**src/rtl/video_cap_pkg.sv**
```systemverilog
// Shared types and default geometry for the defog video capture sink and its stream source.
package video_cap_pkg;

   localparam int H_ACTIVE_DEF   = 1280;
   localparam int V_ACTIVE_DEF   = 720;
   localparam int FIFO_DEPTH_DEF = 16;
   localparam int ADDR_W_DEF     = 32;
   localparam int PIX_W          = 24;

   typedef enum logic [1:0] {
      WAIT_SYNC = 2'd0,
      ACTIVE    = 2'd1,
      DRAIN     = 2'd2
   } cap_state_t;

   typedef struct packed {
      logic [7:0] r;
      logic [7:0] g;
      logic [7:0] b;
   } pixel_t;

endpackage

```
**src/rtl/video_frame_capture_if.sv**
```systemverilog
// Video input stream plus the addressed pixel-write handshake toward the frame buffer.
interface video_frame_capture_if
   import video_cap_pkg::*;
#(
   parameter int ADDR_W = ADDR_W_DEF
);
   logic              hsync;
   logic              vsync;
   logic              en;
   logic [7:0]        r;
   logic [7:0]        g;
   logic [7:0]        b;
   logic              wr_valid;
   logic              wr_ready;
   logic [ADDR_W-1:0] wr_addr;
   logic [PIX_W-1:0]  wr_data;

   // master is the capture block: it consumes video and issues writes.
   modport master (
      input  hsync, vsync, en, r, g, b, wr_ready,
      output wr_valid, wr_addr, wr_data
   );

   modport slave (
      output hsync, vsync, en, r, g, b, wr_ready,
      input  wr_valid, wr_addr, wr_data
   );
endinterface

```
**src/rtl/sync_fifo.sv**
```systemverilog
// First-word-fall-through synchronous FIFO; a pop frees a slot for a same-cycle push when full.
module sync_fifo
   import video_cap_pkg::*;
#(
   parameter int DEPTH = FIFO_DEPTH_DEF,
   parameter int WIDTH = ADDR_W_DEF + PIX_W
) (
   input  logic             clk,
   input  logic             nrst,
   input  logic             push,
   input  logic [WIDTH-1:0] din,
   input  logic             pop,
   output logic [WIDTH-1:0] dout,
   output logic             full,
   output logic             empty
);
   localparam int AW = $clog2(DEPTH);

   logic [WIDTH-1:0] mem [DEPTH];
   logic [AW-1:0]    wr_ptr;
   logic [AW-1:0]    rd_ptr;
   logic [AW:0]      count;
   logic             do_push;
   logic             do_pop;

   assign full    = (count == (AW+1)'(DEPTH));
   assign empty   = (count == '0);
   assign do_pop  = pop & ~empty;
   assign do_push = push & (~full | do_pop);
   // Head is forced to zero while empty so the write port idles at a known value.
   assign dout    = empty ? '0 : mem[rd_ptr];

   always_ff @(posedge clk) begin
      // NOTE: clocked state uses <= so every register samples pre-edge values.
      if (!nrst) begin
         wr_ptr <= '0;
         rd_ptr <= '0;
         count  <= '0;
      end else begin
         if (do_push) wr_ptr <= wr_ptr + 1'b1;
         if (do_pop)  rd_ptr <= rd_ptr + 1'b1;
         case ({do_push, do_pop})
            2'b10:   count <= count + 1'b1;
            2'b01:   count <= count - 1'b1;
            default: count <= count;
         endcase
      end
   end

   // NOTE: storage is not reset; pointers and count alone define which entries are valid.
   always_ff @(posedge clk) begin
      if (do_push) mem[wr_ptr] <= din;
   end

endmodule

```
**src/rtl/video_frame_capture.sv**
```systemverilog
// Turns hsync/vsync/en raster video into addressed frame-buffer writes with per-frame geometry checks.
// Define CAPTURE_BOTTOM_UP_EN for BMP bottom-up row order; default is linear top-down addressing.
module video_frame_capture
   import video_cap_pkg::*;
#(
   parameter int H_ACTIVE   = H_ACTIVE_DEF,
   parameter int V_ACTIVE   = V_ACTIVE_DEF,
   parameter int FIFO_DEPTH = FIFO_DEPTH_DEF,
   parameter int ADDR_W     = ADDR_W_DEF
) (
   input  logic                  clk,
   input  logic                  nrst,
   video_frame_capture_if.master bus,
   output logic                  frame_done,
   output logic [11:0]           frame_cnt,
   output logic                  line_err,
   output logic                  ovf
);
   // Counters saturate one past the nominal size so overlong lines/frames stay distinguishable.
   localparam int CW = $clog2(H_ACTIVE + 2);
   localparam int LW = $clog2(V_ACTIVE + 2);
   localparam logic [CW-1:0]     COL_END  = CW'(H_ACTIVE);
   localparam logic [CW-1:0]     COL_SAT  = CW'(H_ACTIVE + 1);
   localparam logic [LW-1:0]     LINE_END = LW'(V_ACTIVE);
   localparam logic [LW-1:0]     LINE_SAT = LW'(V_ACTIVE + 1);
   localparam logic [ADDR_W-1:0] ROW_STEP = ADDR_W'(H_ACTIVE);
`ifdef CAPTURE_BOTTOM_UP_EN
   localparam bit                BOTTOM_UP = 1'b1;
   localparam logic [ADDR_W-1:0] ROW_BASE0 = ADDR_W'((V_ACTIVE - 1) * H_ACTIVE);
`else
   localparam bit                BOTTOM_UP = 1'b0;
   localparam logic [ADDR_W-1:0] ROW_BASE0 = '0;
`endif

   cap_state_t        state;
   cap_state_t        state_nxt;
   logic              vsync_q;
   logic [CW-1:0]     col;
   logic [LW-1:0]     line;
   logic [ADDR_W-1:0] row_base;
   logic              line_open;
   logic              line_err_q;
   logic              ovf_q;
   logic              frame_done_q;
   logic [11:0]       frame_cnt_q;

   logic              vs_fall;
   logic              pix_act;
   logic              in_range;
   logic              can_push;
   logic              push;
   logic              pop;
   logic              fifo_full;
   logic              fifo_empty;
   logic [CW-1:0]     col_pix;
   logic              open_now;
   logic              line_end;
   logic [LW-1:0]     line_after;
   logic [ADDR_W-1:0] row_base_nxt;
   logic              err_set;
   logic              ovf_set;
   logic              frame_end;
   logic              clear_cnt;
   logic              frame_err;
   pixel_t            pix;
   logic [ADDR_W+PIX_W-1:0] fifo_dout;

   assign pix      = '{r: bus.r, g: bus.g, b: bus.b};
   assign vs_fall  = vsync_q & ~bus.vsync;
   assign pix_act  = (state == ACTIVE) & bus.en;
   assign in_range = (col < COL_END) & (line < LINE_END);
   assign pop      = ~fifo_empty & bus.wr_ready;
   assign can_push = ~fifo_full | pop;
   assign push     = pix_act & in_range & can_push;

   // col_pix counts the current pixel, so a line cut by vsync while en=1 still includes it.
   assign col_pix    = (pix_act && col != COL_SAT) ? col + 1'b1 : col;
   assign open_now   = line_open | pix_act;
   assign line_end   = (state == ACTIVE) & ((line_open & ~bus.en) | (vs_fall & open_now));
   assign line_after = (line_end && line != LINE_SAT) ? line + 1'b1 : line;
   assign row_base_nxt = BOTTOM_UP ? row_base - ROW_STEP : row_base + ROW_STEP;

   assign err_set = (pix_act & ~in_range) | (line_end & (col_pix != COL_END)) | frame_err;
   assign ovf_set = (pix_act & in_range & ~can_push) | ((state == DRAIN) & bus.en);

   always_comb begin
      // NOTE: every output of this block gets a default first so no latch is inferred.
      state_nxt = state;
      frame_end = 1'b0;
      clear_cnt = 1'b0;
      frame_err = 1'b0;
      case (state)
         WAIT_SYNC: begin
            if (vs_fall) begin
               state_nxt = ACTIVE;
               clear_cnt = 1'b1;
            end
         end
         ACTIVE: begin
            if (vs_fall) begin
               state_nxt = DRAIN;
               frame_err = (line_after != LINE_END);
            end
         end
         DRAIN: begin
            if (fifo_empty) begin
               state_nxt = ACTIVE;
               frame_end = 1'b1;
               clear_cnt = 1'b1;
            end
         end
         default: state_nxt = WAIT_SYNC;
      endcase
   end

   always_ff @(posedge clk) begin
      if (!nrst) state <= WAIT_SYNC;
      else       state <= state_nxt;
   end

   always_ff @(posedge clk) begin
      if (!nrst) begin
         vsync_q      <= 1'b0;
         col          <= '0;
         line         <= '0;
         row_base     <= ROW_BASE0;
         line_open    <= 1'b0;
         line_err_q   <= 1'b0;
         ovf_q        <= 1'b0;
         frame_done_q <= 1'b0;
         frame_cnt_q  <= '0;
      end else begin
         vsync_q <= bus.vsync;
         if (clear_cnt) begin
            col       <= '0;
            line      <= '0;
            row_base  <= ROW_BASE0;
            line_open <= 1'b0;
         end else if (state == ACTIVE) begin
            col       <= line_end ? '0 : col_pix;
            line      <= line_after;
            line_open <= open_now & ~line_end;
            if (line_end) row_base <= row_base_nxt;
         end
         // Flags describe the frame just reported; they restart the cycle after frame_done.
         line_err_q   <= (line_err_q & ~frame_done_q) | err_set;
         ovf_q        <= (ovf_q & ~frame_done_q) | ovf_set;
         frame_done_q <= frame_end;
         if (frame_end) frame_cnt_q <= frame_cnt_q + 1'b1;
      end
   end

   sync_fifo #(
      .DEPTH (FIFO_DEPTH),
      .WIDTH (ADDR_W + PIX_W)
   ) u_fifo (
      .clk   (clk),
      .nrst  (nrst),
      .push  (push),
      .din   ({row_base + ADDR_W'(col), pix}),
      .pop   (pop),
      .dout  (fifo_dout),
      .full  (fifo_full),
      .empty (fifo_empty)
   );

   assign bus.wr_valid = ~fifo_empty;
   assign bus.wr_addr  = fifo_dout[ADDR_W+PIX_W-1:PIX_W];
   assign bus.wr_data  = fifo_dout[PIX_W-1:0];

   assign frame_done = frame_done_q;
   assign frame_cnt  = frame_cnt_q;
   assign line_err   = line_err_q;
   assign ovf        = ovf_q;

endmodule

```
**src/flat_wrapper.sv**
```systemverilog
// flat-port wrapper written by rule: the top's interface ports become plain ports
module video_frame_capture_flat import video_cap_pkg::*;
#(
   parameter int H_ACTIVE   = H_ACTIVE_DEF,
   parameter int V_ACTIVE   = V_ACTIVE_DEF,
   parameter int FIFO_DEPTH = FIFO_DEPTH_DEF,
   parameter int ADDR_W     = ADDR_W_DEF
)
  (clk, nrst, frame_done, frame_cnt, line_err, ovf, bus_hsync, bus_vsync, bus_en, bus_r, bus_g, bus_b, bus_wr_ready, bus_wr_valid, bus_wr_addr, bus_wr_data);
  video_frame_capture_if #(.ADDR_W(ADDR_W)) bus_i ();
  input  logic clk;
  input  logic nrst;
  output logic frame_done;
  output logic [11:0] frame_cnt;
  output logic line_err;
  output logic ovf;
  input wire logic [$bits(bus_i.hsync)-1:0] bus_hsync;
  input wire logic [$bits(bus_i.vsync)-1:0] bus_vsync;
  input wire logic [$bits(bus_i.en)-1:0] bus_en;
  input wire logic [$bits(bus_i.r)-1:0] bus_r;
  input wire logic [$bits(bus_i.g)-1:0] bus_g;
  input wire logic [$bits(bus_i.b)-1:0] bus_b;
  input wire logic [$bits(bus_i.wr_ready)-1:0] bus_wr_ready;
  output wire logic [$bits(bus_i.wr_valid)-1:0] bus_wr_valid;
  output wire logic [$bits(bus_i.wr_addr)-1:0] bus_wr_addr;
  output wire logic [$bits(bus_i.wr_data)-1:0] bus_wr_data;
  assign bus_i.hsync = bus_hsync;
  assign bus_i.vsync = bus_vsync;
  assign bus_i.en = bus_en;
  assign bus_i.r = bus_r;
  assign bus_i.g = bus_g;
  assign bus_i.b = bus_b;
  assign bus_i.wr_ready = bus_wr_ready;
  assign bus_wr_valid = bus_i.wr_valid;
  assign bus_wr_addr = bus_i.wr_addr;
  assign bus_wr_data = bus_i.wr_data;
  video_frame_capture #(.H_ACTIVE(H_ACTIVE), .V_ACTIVE(V_ACTIVE), .FIFO_DEPTH(FIFO_DEPTH), .ADDR_W(ADDR_W)) u_core (.clk(clk), .nrst(nrst), .bus(bus_i), .frame_done(frame_done), .frame_cnt(frame_cnt), .line_err(line_err), .ovf(ovf));
endmodule
```
**config.mk**
```make
export PLATFORM = asap7
export DESIGN_NAME = video_frame_capture_flat
export DESIGN_NICKNAME = d
export VERILOG_FILES = /design/src/rtl/video_cap_pkg.sv /design/src/rtl/video_frame_capture_if.sv /design/src/rtl/sync_fifo.sv /design/src/rtl/video_frame_capture.sv /design/src/flat_wrapper.sv
export SDC_FILE = /design/constraint.sdc
export NUM_CORES = 1
export LEC_CHECK = 0
export BUFFER_PORTS_ARGS = -buffer_cell BUFx4_ASAP7_75t_R
export CORE_UTILIZATION = 55
export CORNER = BC
export CTS_BUF_LIST = BUFx8_ASAP7_75t_R
export DETAILED_ROUTE_END_ITERATION = 7
export PLACE_DENSITY = 0.81
export SYNTH_ARGS = -nofsm -noshare
export SYNTH_HDL_FRONTEND = slang
export SYNTH_HIERARCHICAL = 1
export SYNTH_MINIMUM_KEEP_SIZE = 0
export SYNTH_SLANG_ARGS = --single-unit
```
**constraint.sdc**
```tcl
# times in ps, capacitances in fF
create_clock -name clk -period 430 [get_ports clk]
set_input_delay 43 -clock clk [delete_from_list [all_inputs] [get_ports clk]]
set_output_delay 43 -clock clk [all_outputs]
set_load 0.5 [all_outputs]
```
==> results by stage, run 1 <==
Detailed routing:
- Detailed routing inserted a total of around 44000 vias.
- Dividing the detail-routed wire length by the instance count gives about 2.4 µm.
- The detailed router's first-iteration violation count is around 860.
- The pre-antenna-repair detailed-routing pass consisted of 5 iterations.
- The number of routed nets with antenna violations is 0.
- The vias per cell is between 8 and 9.
- The final routed wirelength across all metal layers is approximately 13 mm.
- After detailed routing, the number of remaining DRC violations is 0.

Clocking:
- The number of CTS-inserted buffers is 109.
- The CTS tree is built.
- The maximum buffer depth of the clock tree is 3.
- In this run the clock root is driven by a BUFx8.
- The number of H-tree branching levels is 3.
- The clock edge transition at the registers on the reported setup and hold paths is between 10 and 15 ps.
- The clock net in this run drives a total of around 1000 sinks.
- The clock latency at the later pin of the worst-skew pair is between 70 and 80 ps.

Floorplan:
- The die covers 0.00134 mm².
- The die is 36.7 µm wide.
- Row generation in the floorplan step produced about 130 rows.
- The number of placed I/O pins is 102.
- The region available for standard cell placement spans approximately 0.0012 mm².
- For this configuration, the core starts out at a cell density of around 55%.
- In this run the vertical extent of the chip is roughly 37 µm.

GRT:
- Global routing used between 10% and 20% of the available tracks.
- The number of global-route vias before repair came to just under 40000.
- The first-pass GRT wire length is 20.5 mm.
- The total overflow left after global routing is 0.
- The maximum number of pins on one net before global-route repair is 85.

Synth:
- The synthesized net count is around 5100.
- Summing the sequential cell areas from Yosys gives a little over two fifths of the chip area.
- Counting every instance in the synthesized netlist gives 5069.
- The synthesized netlist occupies a cell area of 661 µm².
- The synthesis-stage register bit count is 977.
- The most used flip-flop cell after synthesis is DFFHQNx1.
- During synthesis, Yosys emitted a total of 34 warnings.
- The async set-or-reset flop fraction in the synthesized netlist is 0%.
- The synthesized area per cell is between 0.1 and 0.15 µm².
- The number of distinct library cell variants in the gate-level netlist after synthesis is 40.

Worst hold path:
- The tightest min-delay check is of the in -> reg type.

Critical path:
- The critical path in this run is classified as reg -> reg.
- The startpoint kind of the worst setup timing path is a flip-flop.
- Data on the critical path is required at its endpoint by 496 ps.
- The endpoint kind of the worst setup timing path is a flip-flop.
- The slowest stage of the critical path is the DFFHQNx1 cell.
- The critical path arrival is between 400 and 500 ps.
- In this run the worst path has a maximum fanout of 52.
- For this run, the slowest stage of the critical path takes 46 ps.
- Traced cell by cell, the critical path runs through AND4x1 -> NAND2x1 -> INVx3 -> INVx1 -> NAND2x1 -> INVx1 -> OA21x2 -> INVx1 -> AO211x2 -> OR4x2 -> BUFx6f -> NAND2x1 -> OA21x2.

Place:
- At the end of routability-driven placement, the weighted congestion stood at approximately 0.56.
- The number of I/O port buffers is 100.
- The total instance count after detailed placement is approximately 5200.
- After legalization and detailed placement, the total HPWL measured around 7.7 mm.

Job:
- The max-cap violation count is 0.

Layout:
- The top cell types in the final layout, fill and taps aside, are DFFHQNx1, AO21x1, OA21x2.
- For this run, the post-layout net count is ~5000.
- The post-route netlist has between 30% and 40% of its cells at a drive strength greater than 1.
- The synthesis-to-layout area growth is 4.62%.
- The most common cell after layout, fill and taps aside is DFFHQNx1.
- 0 antenna diodes ended up in the layout.
- The finished layout holds 5393 standard cells, fillers aside.

STA:
- Summed over all failing endpoints, the final setup total negative slack is 0 ps.
- The relative max-transition margin is between 40 and 50%.
- For the finished layout, the period the worst path requires is roughly 410 ps.
- The clock tree skew after final layout is around 7.6 ps.
- The max-slew violation total from the final report is 0.
- The top achievable clock speed is around 2400 MHz.
- The transition time of the tightest slew-check pin is 179 ps.
- The period utilization is a little over nine tenths.
- The number of hold violations in the final report came to 0.
- Setup violations remaining at the end of the flow were counted as 0.
- Setup repair after global routing left no endpoint under its margin.

Pwr:
- The worst-case IR drop observed on VDD is roughly 0.0077 V.
- The static power due to leakage is ~510 nW.
- The total power density per cell area is between 10000 and 15000 mW/mm².

Status:
- The run finished with clean final reports.
-- layer usage --
layer / vias to the layer above / track usage [%] / routed length (µm)
M7: - / 0 / 0
M2: 24000 / 28.8 / 5260
M4: 243 / 2.48 / 1440
M1: 16900 / - / -
M3: 2442 / 23.1 / 6260
M6: 0 / 0 / 1
M5: 4 / 1.89 / 231
-- kinds of logic (layout without fill, tap and decap cells) --
logic type / after synthesis / after routing / synth area share [%]
fa+ha+maj: 4 / 4 / 0.124
xor+xnor: 39 / 39 / 0.949
flops: 977 / 977 / 43.1
simple gates: 1613 / 1613 / 21.5
compound gates: 1889 / 1889 / 28.3
buf+inv: 547 / 550 / 5.99
-- critical path: cells and delay by family, from the launching register on --
| kind | cells | cell delay (ps) |
|---|---|---|
| buf+inv | 5 | 100 |
| compound gates | 3 | 84 |
| flops | 1 | 46 |
| simple gates | 5 | 116 |
-- area by class of cell --
type                            count  area [µm²]
Timing Repair Buffer              269        28.3
Clock buffer                      139        24.3
Tap cell                          321        9.36
Fill cell                        5777         505
Clock inverter                     54        3.27
Inverter                           88        3.97
Sequential cell                   977         285
Multi-Input combinational cell   3545         337
-- report_power, final --
group	switching [mW]	leakage (nW)	internal, mW
Combinational	0.956	358	0.937
Clock	1.25	22.8	1.49
Sequential	0.120	127	3.71
Total	2.33	508	6.14
-- timing repair --
item | in CTS | in global routing
setup endpoints to repair | 0 | 9
endpoints found under the hold margin | 418 | 0
setup buffers | 0 | 1
hold buffers | 42 | 0
resized for setup | 0 | 2
-- stage by stage --
| stage | setup slack [ps] | total power [mW] | area [µm²] | hold WS (ps) | utilization (%) |
|---|---|---|---|---|---|
| after detailed placement | 25.8 | 5.82 | 661 | 44.6 | 55.2 |
| after CTS | 9.79 | 8.47 | 691 | 0.00316 | 57.8 |
| after global placement | 29.6 | 5.81 | 661 | 44.4 | 55.2 |
| after floorplan | 42.4 | 5.40 | 661 | 42.5 | - |
| final | 16.3 | 8.47 | 691 | 8.05 | 57.8 |
| after global routing | 5.17 | 8.67 | 691 | 0.998 | 57.8 |
-- cell usage after synthesis (2+ instances only) --
library cell	number	area share [%]
BUFx3	45	0.60
OR5x1	11	0.19
NOR2x1	460	6.1
AND4x1	8	0.12
BUFx2	389	4.3
XNOR2x2	10	0.24
AND3x1	56	0.74
XOR2x2	28	0.68
INVx1	87	0.58
OR2x2	21	0.28
OA211x2	33	0.58
BUFx6f	18	0.40
AO221x1	2	0.044
DFFHQNx1	977	43
BUFx4f	6	0.11
AO21x1	882	12
AND2x2	469	6.2
OAI21x1	216	3.8
NOR3x1	2	0.049
OR3x1	43	0.57
AOI22x1	24	0.53
NAND2x1	515	6.8
FAx1	4	0.12
OR4x1	23	0.36
AND5x1	2	0.035
OA21x2	667	10
AO33x2	32	0.71
AO32x1	27	0.48
-- sequential cells by signal (all words and copies together) (netlist names), named ones only --
signal                count
u_core/u_fifo/count       5
u_core/u_fifo/wr_ptr      4
u_core/u_fifo/mem       896
u_core/line_open          1
u_core/state              2
u_core/frame_cnt         12
u_core/ovf                1
u_core/line_err           1
u_core/frame_done         1
u_core/row_base          24
u_core/u_fifo/rd_ptr      4
u_core/vsync_q            1
u_core/line              10
u_core/col               11
-- worst paths after layout --
kind	from	endpoint	slack, ps	depth (start not counted)
max	u_core/u_fifo/count[3]	u_core/u_fifo/mem[13][4]	16	13
min	bus_b[3]	u_core/u_fifo/mem[1][3]	8	3
max reg2reg	u_core/u_fifo/count[3]	u_core/u_fifo/mem[13][4]	16	13
min reg2reg	u_core/u_fifo/mem[15][8]	u_core/u_fifo/mem[15][8]	45	2
No activity file was read; power rests on OpenSTA's default activity.
==> run 2, diff against run 1 <==
--- a/config.mk
+++ b/config.mk
@@ -11,6 +11,7 @@
 export CTS_BUF_LIST = BUFx8_ASAP7_75t_R
 export DETAILED_ROUTE_END_ITERATION = 7
 export PLACE_DENSITY = 0.81
+export SETUP_SLACK_MARGIN = 50.0
 export SYNTH_ARGS = -nofsm -noshare
 export SYNTH_HDL_FRONTEND = slang
 export SYNTH_HIERARCHICAL = 1
==> run 2 against run 1 <==
Power is 1.7% higher. Sequential share of layout area decreased by 0.39 points. Clock-buffer cell count grew 1. Final cell count rose by 0.46%. Largest power group unchanged. Cell area grew 0.95%. Core utilization increased by 0.55 points. Maximum frequency increased by 5.0%. Clock power barely moved.
==> results by stage, run 2 (synthesis results as in run 1) <==
Status:
- The flow ran to the end, and the final reports show no timing, DRC or antenna violations.

Critical path:
- The endpoint of the worst-slack reg-to-reg timing path is u_core/u_fifo/mem[8][8].
- The minimum setup slack among reg-to-reg paths came to 58 ps (+42 ps).
- In this run the critical register-to-register path is launched from u_core/u_fifo/count[3].
- The category of the critical setup timing path is reg -> out.
- The endpoint kind of the worst setup timing path is an output pin.
- The worst setup path is launched from a flip-flop.
- The worst path required time is 387 ps (-109 ps).
- The count of cells along the worst register-to-register path is 13 (unchanged).
- The critical path arrival was 351 ps (-128 ps).
- The worst-path maximum fanout is 71 (+37%).

Floorplan:
- The placeable core region is 0.00120 mm² (unchanged).
- The x dimension of the die was 36.7 µm (unchanged).
- The starting density of the core is 55.2% (unchanged).
- The area of the die is 0.00134 mm² (unchanged).
- The number of placed I/O pins came to 102 (unchanged).
- The chip height is 36.7 µm (unchanged).
- The number of cell rows was 128 (unchanged).

Worst hold path:
- The endpoint with the worst hold slack is u_core/u_fifo/mem[8][2].
- The depth of the worst hold-timing path came to 3 (unchanged).
- The startpoint identified for the worst hold timing path is bus_b[2].
- The tightest min-delay check is of the in -> reg type.

Layout:
- The ratio of cells with drive above 1 in the final layout is 34.1% (+0.31 points).
- The layout net count came to 5048 (+0.48%).
- The number of flip-flops in the largest register is 896 (unchanged).
- The library cells used most frequently in the layout, excluding fill and tap cells, are DFFHQNx1, AO21x1, OA21x2.
- The antenna diode count is 0 (unchanged).
- From synthesis to final layout, the design area changed by 5.61%.
- The most common cell after layout, fill and taps aside is DFFHQNx1.
- Ranked by flip-flop count, first place goes to u_core/u_fifo/mem.
- The post-layout utilization of the core is 58.3% (+0.55 points).

Detailed routing:
- The final routed wirelength across all metal layers is 14.0 mm (+5.8%).
- The detailed-route DRC error count is 0 (unchanged).
- The number of routed nets with antenna violations was 0 (unchanged).
- The count of TritonRoute iterations in the first routing pass is 4 (-1).
- The vias per cell is 8.15 (+1.0%).
- The number of vias after detailed routing is 44200 (+1.5%).
- The detailed router's first-iteration violation count came to 1049 (+21%).
- The routed length per instance was 2.58 µm (+5.3%).

STA:
- The final-layout setup total negative slack is 0 ps (unchanged).
- The post-route minimum period was 394 ps (-19.6 ps).
- The clock tree skew after final layout is 7.09 ps (-0.552 ps).
- The max-slew violation total from the final report was 0 (unchanged).
- The final setup violation count is 0 (unchanged).
- The transition time of the tightest slew-check pin is 182 ps (+3.08 ps).
- The period utilization is 91.7% (-4.5 points).
- The number of hold violations in the final report came to 0 (unchanged).
- The relative max-transition margin is 43.1% (-0.96 points).
- Setup repair after global routing could not meet its margin everywhere.
- The top achievable clock speed is 2540 MHz (+5.0%).
- The worst setup slack after layout came to 35.8 ps (+19.6 ps).

GRT:
- The global router's overall resource usage is 12.0% (+0.46 points).
- The first-pass GRT wire length is 21.1 mm (+2.8%).
- The maximum number of pins on one net before global-route repair is 142 (+67%).
- The residual overflow from global routing was 0 (unchanged).
- The number of global-route vias before repair came to 39400 (+0.19%).

Place:
- The number of I/O port buffers came to 100 (unchanged).
- The HPWL after detailed placement is 7.94 mm (+3.5%).
- The final weighted congestion of routability-driven global placement came to 0.556 (-0.50%).
- The setup slack after placement is 45.0 ps (+19.2 ps).

Pwr:
- The static power due to leakage is 522 nW (+2.7%).
- The total power density per cell area is 12300 mW/mm² (+0.76%).
- The switching power summed over all nets is 2.39 mW (+2.8%).
- The switching part of the total is 27.8% (+0.29 points).
- The part of the power in registers was 44.4% (-0.8 points).
- The portion of total power attributed to combinational logic is 23.7% (+1.3 points).
- The internal power of the cells is 6.22 mW (+1.3%).
- The worst supply voltage drop on vdd came to 0.00706 V (-8.7%).
- The clock network fraction of total power is 31.9% (-0.5 points).

Clocking:
- The number of H-tree branching levels is 3 (unchanged).
- The clock latency at the later pin of the worst-skew pair is 76 ps (-2 ps).
- The clock edge transition at the registers on the reported setup and hold paths is 12 ps (about the same).
- The clock sink total is 977 (unchanged).
- The CTS tree is built.
- The clock root buffer is BUFx8.
- The number of CTS-inserted buffers is 109 (unchanged).
- The maximum buffer depth of the clock tree is 3 (unchanged).

Job:
- The max-cap violation count is 0 (unchanged).
[run 2: cell types whose count changed in the layout (fill, tap and decap cells not counted), sizes merged]
cell | before | now
NOR2 | 460 | 461
BUF | 408 | 431
OR3 | 44 | 45
[run 2: per-stage QoR]
stage	cell area, µm²	power, mW	hold WS, ps	instances
floorplan	661	5.40	42.5	5069
global placement	661	5.83	44.7	5157
detailed placement	661	5.84	44.6	5157
CTS	693	8.51	0.123	5393
global route	698	8.80	2.38	5418
finish	698	8.61	9.65	5418
[run 2: area by class of cell]
| class | count | area, µm² |
|---|---|---|
| flip-flops and latches | 977 | 285 |
| well taps | 321 | 9.36 |
| fillers | 5687 | 498 |
| clock buffers | 140 | 24.5 |
| multi-input cells | 3547 | 338 |
| inverters | 88 | 4.08 |
| repair buffers | 291 | 33.5 |
| clock inverters | 54 | 3.13 |
[run 2: worst max-delay path, stage by stage (launching register included)]
cell and delay, ps:
DFFHQNx3 58, BUFx24 27, AND2x2 40, AO21x1 18, AOI22x1 11, OA21x2 18
AO32x1 23, BUFx4 21
[run 2: worst max path at each step]
stage / start / endpoint / slack, ps / cells past startpoint
2_1_floorplan: u_core/u_fifo/count[3] / u_core/u_fifo/count[3] / 55 / 18
3_3_place_gp: u_core/u_fifo/count[3] / u_core/u_fifo/mem[1][47] / 50 / 13
3_5_place_dp: u_core/u_fifo/count[3] / u_core/u_fifo/mem[7][31] / 45 / 13
4_1_cts: flip-flop / bus_wr_data[18] / 43 / 7
5_1_grt: u_core/u_fifo/count[0] / bus_wr_data[11] / 42 / 6
6_report: flip-flop / bus_wr_addr[26] / 36 / 7
[run 2: power groups by stage]
stage | Sequential (mW) | Combinational [mW] | Clock (mW)
6_report | 3.82 | 2.04 | 2.75
4_1_cts | 3.83 | 1.93 | 2.75
3_5_place_dp | 3.94 | 1.90 | 0
3_3_place_gp | 3.94 | 1.89 | 0
2_1_floorplan | 3.92 | 1.48 | 0
5_1_grt | 3.83 | 2.11 | 2.86
[run 2: timing repair]
action,in CTS,in global routing
endpoints found under the setup margin,85,349
setup buffers,12,21
hold buffers,28,0
resized for setup,19,47
cloned,2,4
pin swaps,4,9
hold endpoints to repair,408,0
[run 2: per-layer routing]
metal	vias to the layer above	part of all wire [%]	wire length (µm)	global-route usage, %
M1	16900	-	-	-
M3	2787	47	6630	24.1
M6	0	0	0	0
M2	24200	39	5450	30.0
M5	0	1.6	222	1.84
M7	-	0	0	0
M4	234	12	1660	2.49
==> run 3, diff against run 2 <==
--- a/config.mk
+++ b/config.mk
@@ -6,11 +6,12 @@
 export NUM_CORES = 1
 export LEC_CHECK = 0
 export BUFFER_PORTS_ARGS = -buffer_cell BUFx4_ASAP7_75t_R
+export CORE_MARGIN = 1
 export CORE_UTILIZATION = 55
 export CORNER = BC
 export CTS_BUF_LIST = BUFx8_ASAP7_75t_R
 export DETAILED_ROUTE_END_ITERATION = 7
-export PLACE_DENSITY = 0.81
+export PLACE_DENSITY = 0.83
 export SETUP_SLACK_MARGIN = 50.0
 export SYNTH_ARGS = -nofsm -noshare
 export SYNTH_HDL_FRONTEND = slang
==> constraint.sdc (replaced) <==
# times in ps, capacitances in fF
create_clock -name clk -period 320 [get_ports clk]
set_input_delay 32 -clock clk [delete_from_list [all_inputs] [get_ports clk]]
set_output_delay 32 -clock clk [all_outputs]
set_load 0.5 [all_outputs]
==> run 3 against run 2 <==
The flow now finishes with violations (setup timing). Non-clock buffer count up 214. Register-to-register slack worse by 65 ps. Clock power up 34%. Cell area up 5.0%.
==> results by stage, run 3 (synthesis results as in run 1) <==
Status:
- The flow ran to the end, but the final reports show violations.
- The checks that failed: setup timing.

STA:
- Setup repair after global routing could not meet its margin everywhere.
- The max-slew violation total from the final report is 0 (unchanged).
- The worst setup slack after layout was -31.4 ps (-67.2 ps).
- Static timing analysis puts the maximum clock frequency at between 2000 and 3000 MHz.
- The post-route minimum period is roughly 350 ps.
- The relative max-transition margin is 47.8% (+4.6 points).
- The period utilization is 110%.
- The number of hold violations in the final report was 0 (unchanged).
- The final setup violation count is 91 (+91).
- The transition time of the tightest slew-check pin is 167 ps (-14.9 ps).
- The clock tree skew after final layout is 6.67 ps (-0.423 ps).
- The final-layout setup total negative slack came to -1270 ps (-1270 ps).

Place:
- The post-detailed-placement cell area was 674 µm² (+1.9%).
- The number of I/O port buffers is 100 (unchanged).
- The total instance count after detailed placement is 5268 (+2.2%).
- The setup slack after placement is -4.81 ps (-49.8 ps).
- The final weighted congestion of routability-driven global placement is 0.568 (+2.3%).
- The HPWL after detailed placement is 8.31 mm (+4.7%).

Layout:
- The library cells used most frequently in the layout, excluding fill and tap cells, are DFFHQNx1, AO21x1, OA21x2.
- The post-layout instance count excluding filler cells is 5638 (+4.1%).
- The register with the most flip-flops in the final layout is u_core/u_fifo/mem.
- The post-layout utilization of the core came to 61.2% (+2.9 points).
- The layout net count is 5263 (+4.3%).
- The synthesis-to-layout area growth is 10.9%.
- The number of flip-flops in the largest register is 896 (unchanged).
- The library cell used most frequently in the layout, excluding fill and tap cells, is DFFHQNx1.
- The final cell area excluding filler cells is 733 µm² (+5.0%).
- The antenna diode count is 0 (unchanged).
- The ratio of cells with drive above 1 in the final layout is 37.2% (+3.1 points).

Critical path:
- The dominant delay contributor by cell family on the critical path is buffers and inverters.
- By startpoint and endpoint, the worst setup path is classified as reg -> out.
- The worst setup path is captured at an output pin.
- The cell with the most instances on the worst path is BUFx12f.
- The worst path required time is 288 ps (-99 ps).
- The largest stage delay on the critical path is 56 ps (-2 ps).
- The slowest library cell on the worst path is DFFHQNx3.
- The number of buffers and inverters on the critical path is 4 (+2).
- Walking the worst path, the cells encountered are BUFx3 -> BUFx12f -> BUFx12f -> AND2x2 -> AO21x1 -> OA21x2 -> OAI21x1 -> AO33x2 -> BUFx4.
- STA classifies the critical path startpoint as a flip-flop.
- The critical path arrival was 319 ps (-32 ps).
- The worst-path maximum fanout is 43 (-39%).

Pwr:
- The worst supply voltage drop on vdd was 0.00618 V (-13%).
- The total power density per cell area was 16800 mW/mm² (+36%).
- The static power due to leakage is 580 nW (+11%).

Clocking:
- The clock edge transition at the registers on the reported setup and hold paths came to 12 ps (about the same).
- The clock sink total was 977 (unchanged).
- The maximum buffer depth of the clock tree is 3 (unchanged).
- The clock latency at the later pin of the worst-skew pair is 77 ps (about the same).
- The number of H-tree branching levels came to 3 (unchanged).
- The number of CTS-inserted buffers is 109 (unchanged).
- In this run the clock root is driven by a BUFx8.
- TritonCTS built the clock tree.

Detailed routing:
- The detailed router's first-iteration violation count is 1062 (+1.2%).
- The vias per cell was 8.14 (-0.23%).
- The detailed-route DRC error count is 0 (unchanged).
- The count of TritonRoute iterations in the first routing pass is 4 (unchanged).
- The final routed wirelength across all metal layers came to 14.9 mm (+6.5%).
- The number of vias after detailed routing is 45900 (+3.8%).
- The routed length on M4 is 1.93 mm (+16%).
- The routed length per instance was 2.64 µm (+2.4%).
- The routed length on M2 is 5.53 mm (+1.5%).
- The M3 wire length came to 7.16 mm (+7.9%).
- The number of routed nets with antenna violations is 0 (unchanged).

GRT:
- The maximum number of pins on one net before global-route repair came to 166 (+17%).
- The residual overflow from global routing is 0 (unchanged).
- The number of global-route vias before repair came to 40200 (+2.1%).
- The global router's overall resource usage was 12.1% (+0.10 points).
- The first-pass GRT wire length was 21.4 mm (+1.4%).

Floorplan:
- The placeable core region came to 0.00120 mm² (unchanged).
- The x dimension of the die is 36.7 µm (unchanged).
- The area of the die is 0.00134 mm² (unchanged).
- The chip height came to 36.7 µm (unchanged).
- The number of placed I/O pins was 102 (unchanged).
- The starting density of the core was 55.2% (unchanged).
- The number of cell rows came to 128 (unchanged).

Worst hold path:
- The type of the most critical hold path is in -> reg.

Job:
- The max-cap violation count is 0 (unchanged).
## run 3: cell types whose count changed in the layout (fill, tap and decap cells not counted), sizes merged
cell     delta
INV         +7
OR3         -1
AO211       +1
BUF       +213
XOR2        +1
CKINVDC     -1
## run 3: metrics by stage
step / power [mW] / hold slack [ps]
CTS: 11.7 / 0.840
floorplan: 7.29 / 31.5
global placement: 7.94 / 44.3
global route: 12.6 / 4.31
detailed placement: 7.94 / 44.6
finish: 12.3 / 10.3
## run 3: final cells by class
| type | instances | area [µm²] |
|---|---|---|
| clock buffers | 139 | 24.3 |
| repair buffers | 505 | 64.3 |
| fillers | 5477 | 464 |
| clock inverters | 60 | 3.03 |
| multi-input cells | 3548 | 342 |
| inverters | 88 | 4.17 |
| flip-flops and latches | 977 | 285 |
| well taps | 321 | 9.36 |
## run 3: worst min-delay path: cells and delay by family
family	cells	cell delay, ps
buf+inv	2	28
simple gates	2	28
compound gates	1	8
## run 3: final timing paths
path                             from  slack, ps                  endpoint  cells after the start
max                         flip-flop        -31           bus_wr_addr[19]                      9
min                         bus_vsync         10          u_core/line_open                      5
max reg2reg    u_core/u_fifo/count[0]         -7   u_core/u_fifo/mem[9][8]                     15
min reg2reg  u_core/u_fifo/mem[15][9]         45  u_core/u_fifo/mem[15][9]                      2
## run 3: what timing repair did
item,4_1_cts,5_1_grt
gates resized for setup,96,227
hold endpoints to repair,420,0
cloned,8,42
pin swaps,48,57
hold buffers,58,0
endpoints found under the setup margin,946,968
setup buffers,12,51
## run 3: layer usage
metal / track usage [%] / vias up / part of all wire, %
M3: 24.5 / 3166 / 48
M4: 2.48 / 277 / 13
M7: 0 / - / 0
M6: 0 / 0 / 0
M2: 30.1 / 25100 / 37
M1: - / 17400 / -
M5: 1.80 / 2 / 1.7
## run 3: report_power, final
group	switching (mW)	total (mW)	internal [mW]	leakage (nW)
sequential	0.152	5.14	4.98	127
combinational	1.61	3.48	1.87	430
clock	1.69	3.69	2.00	22.6
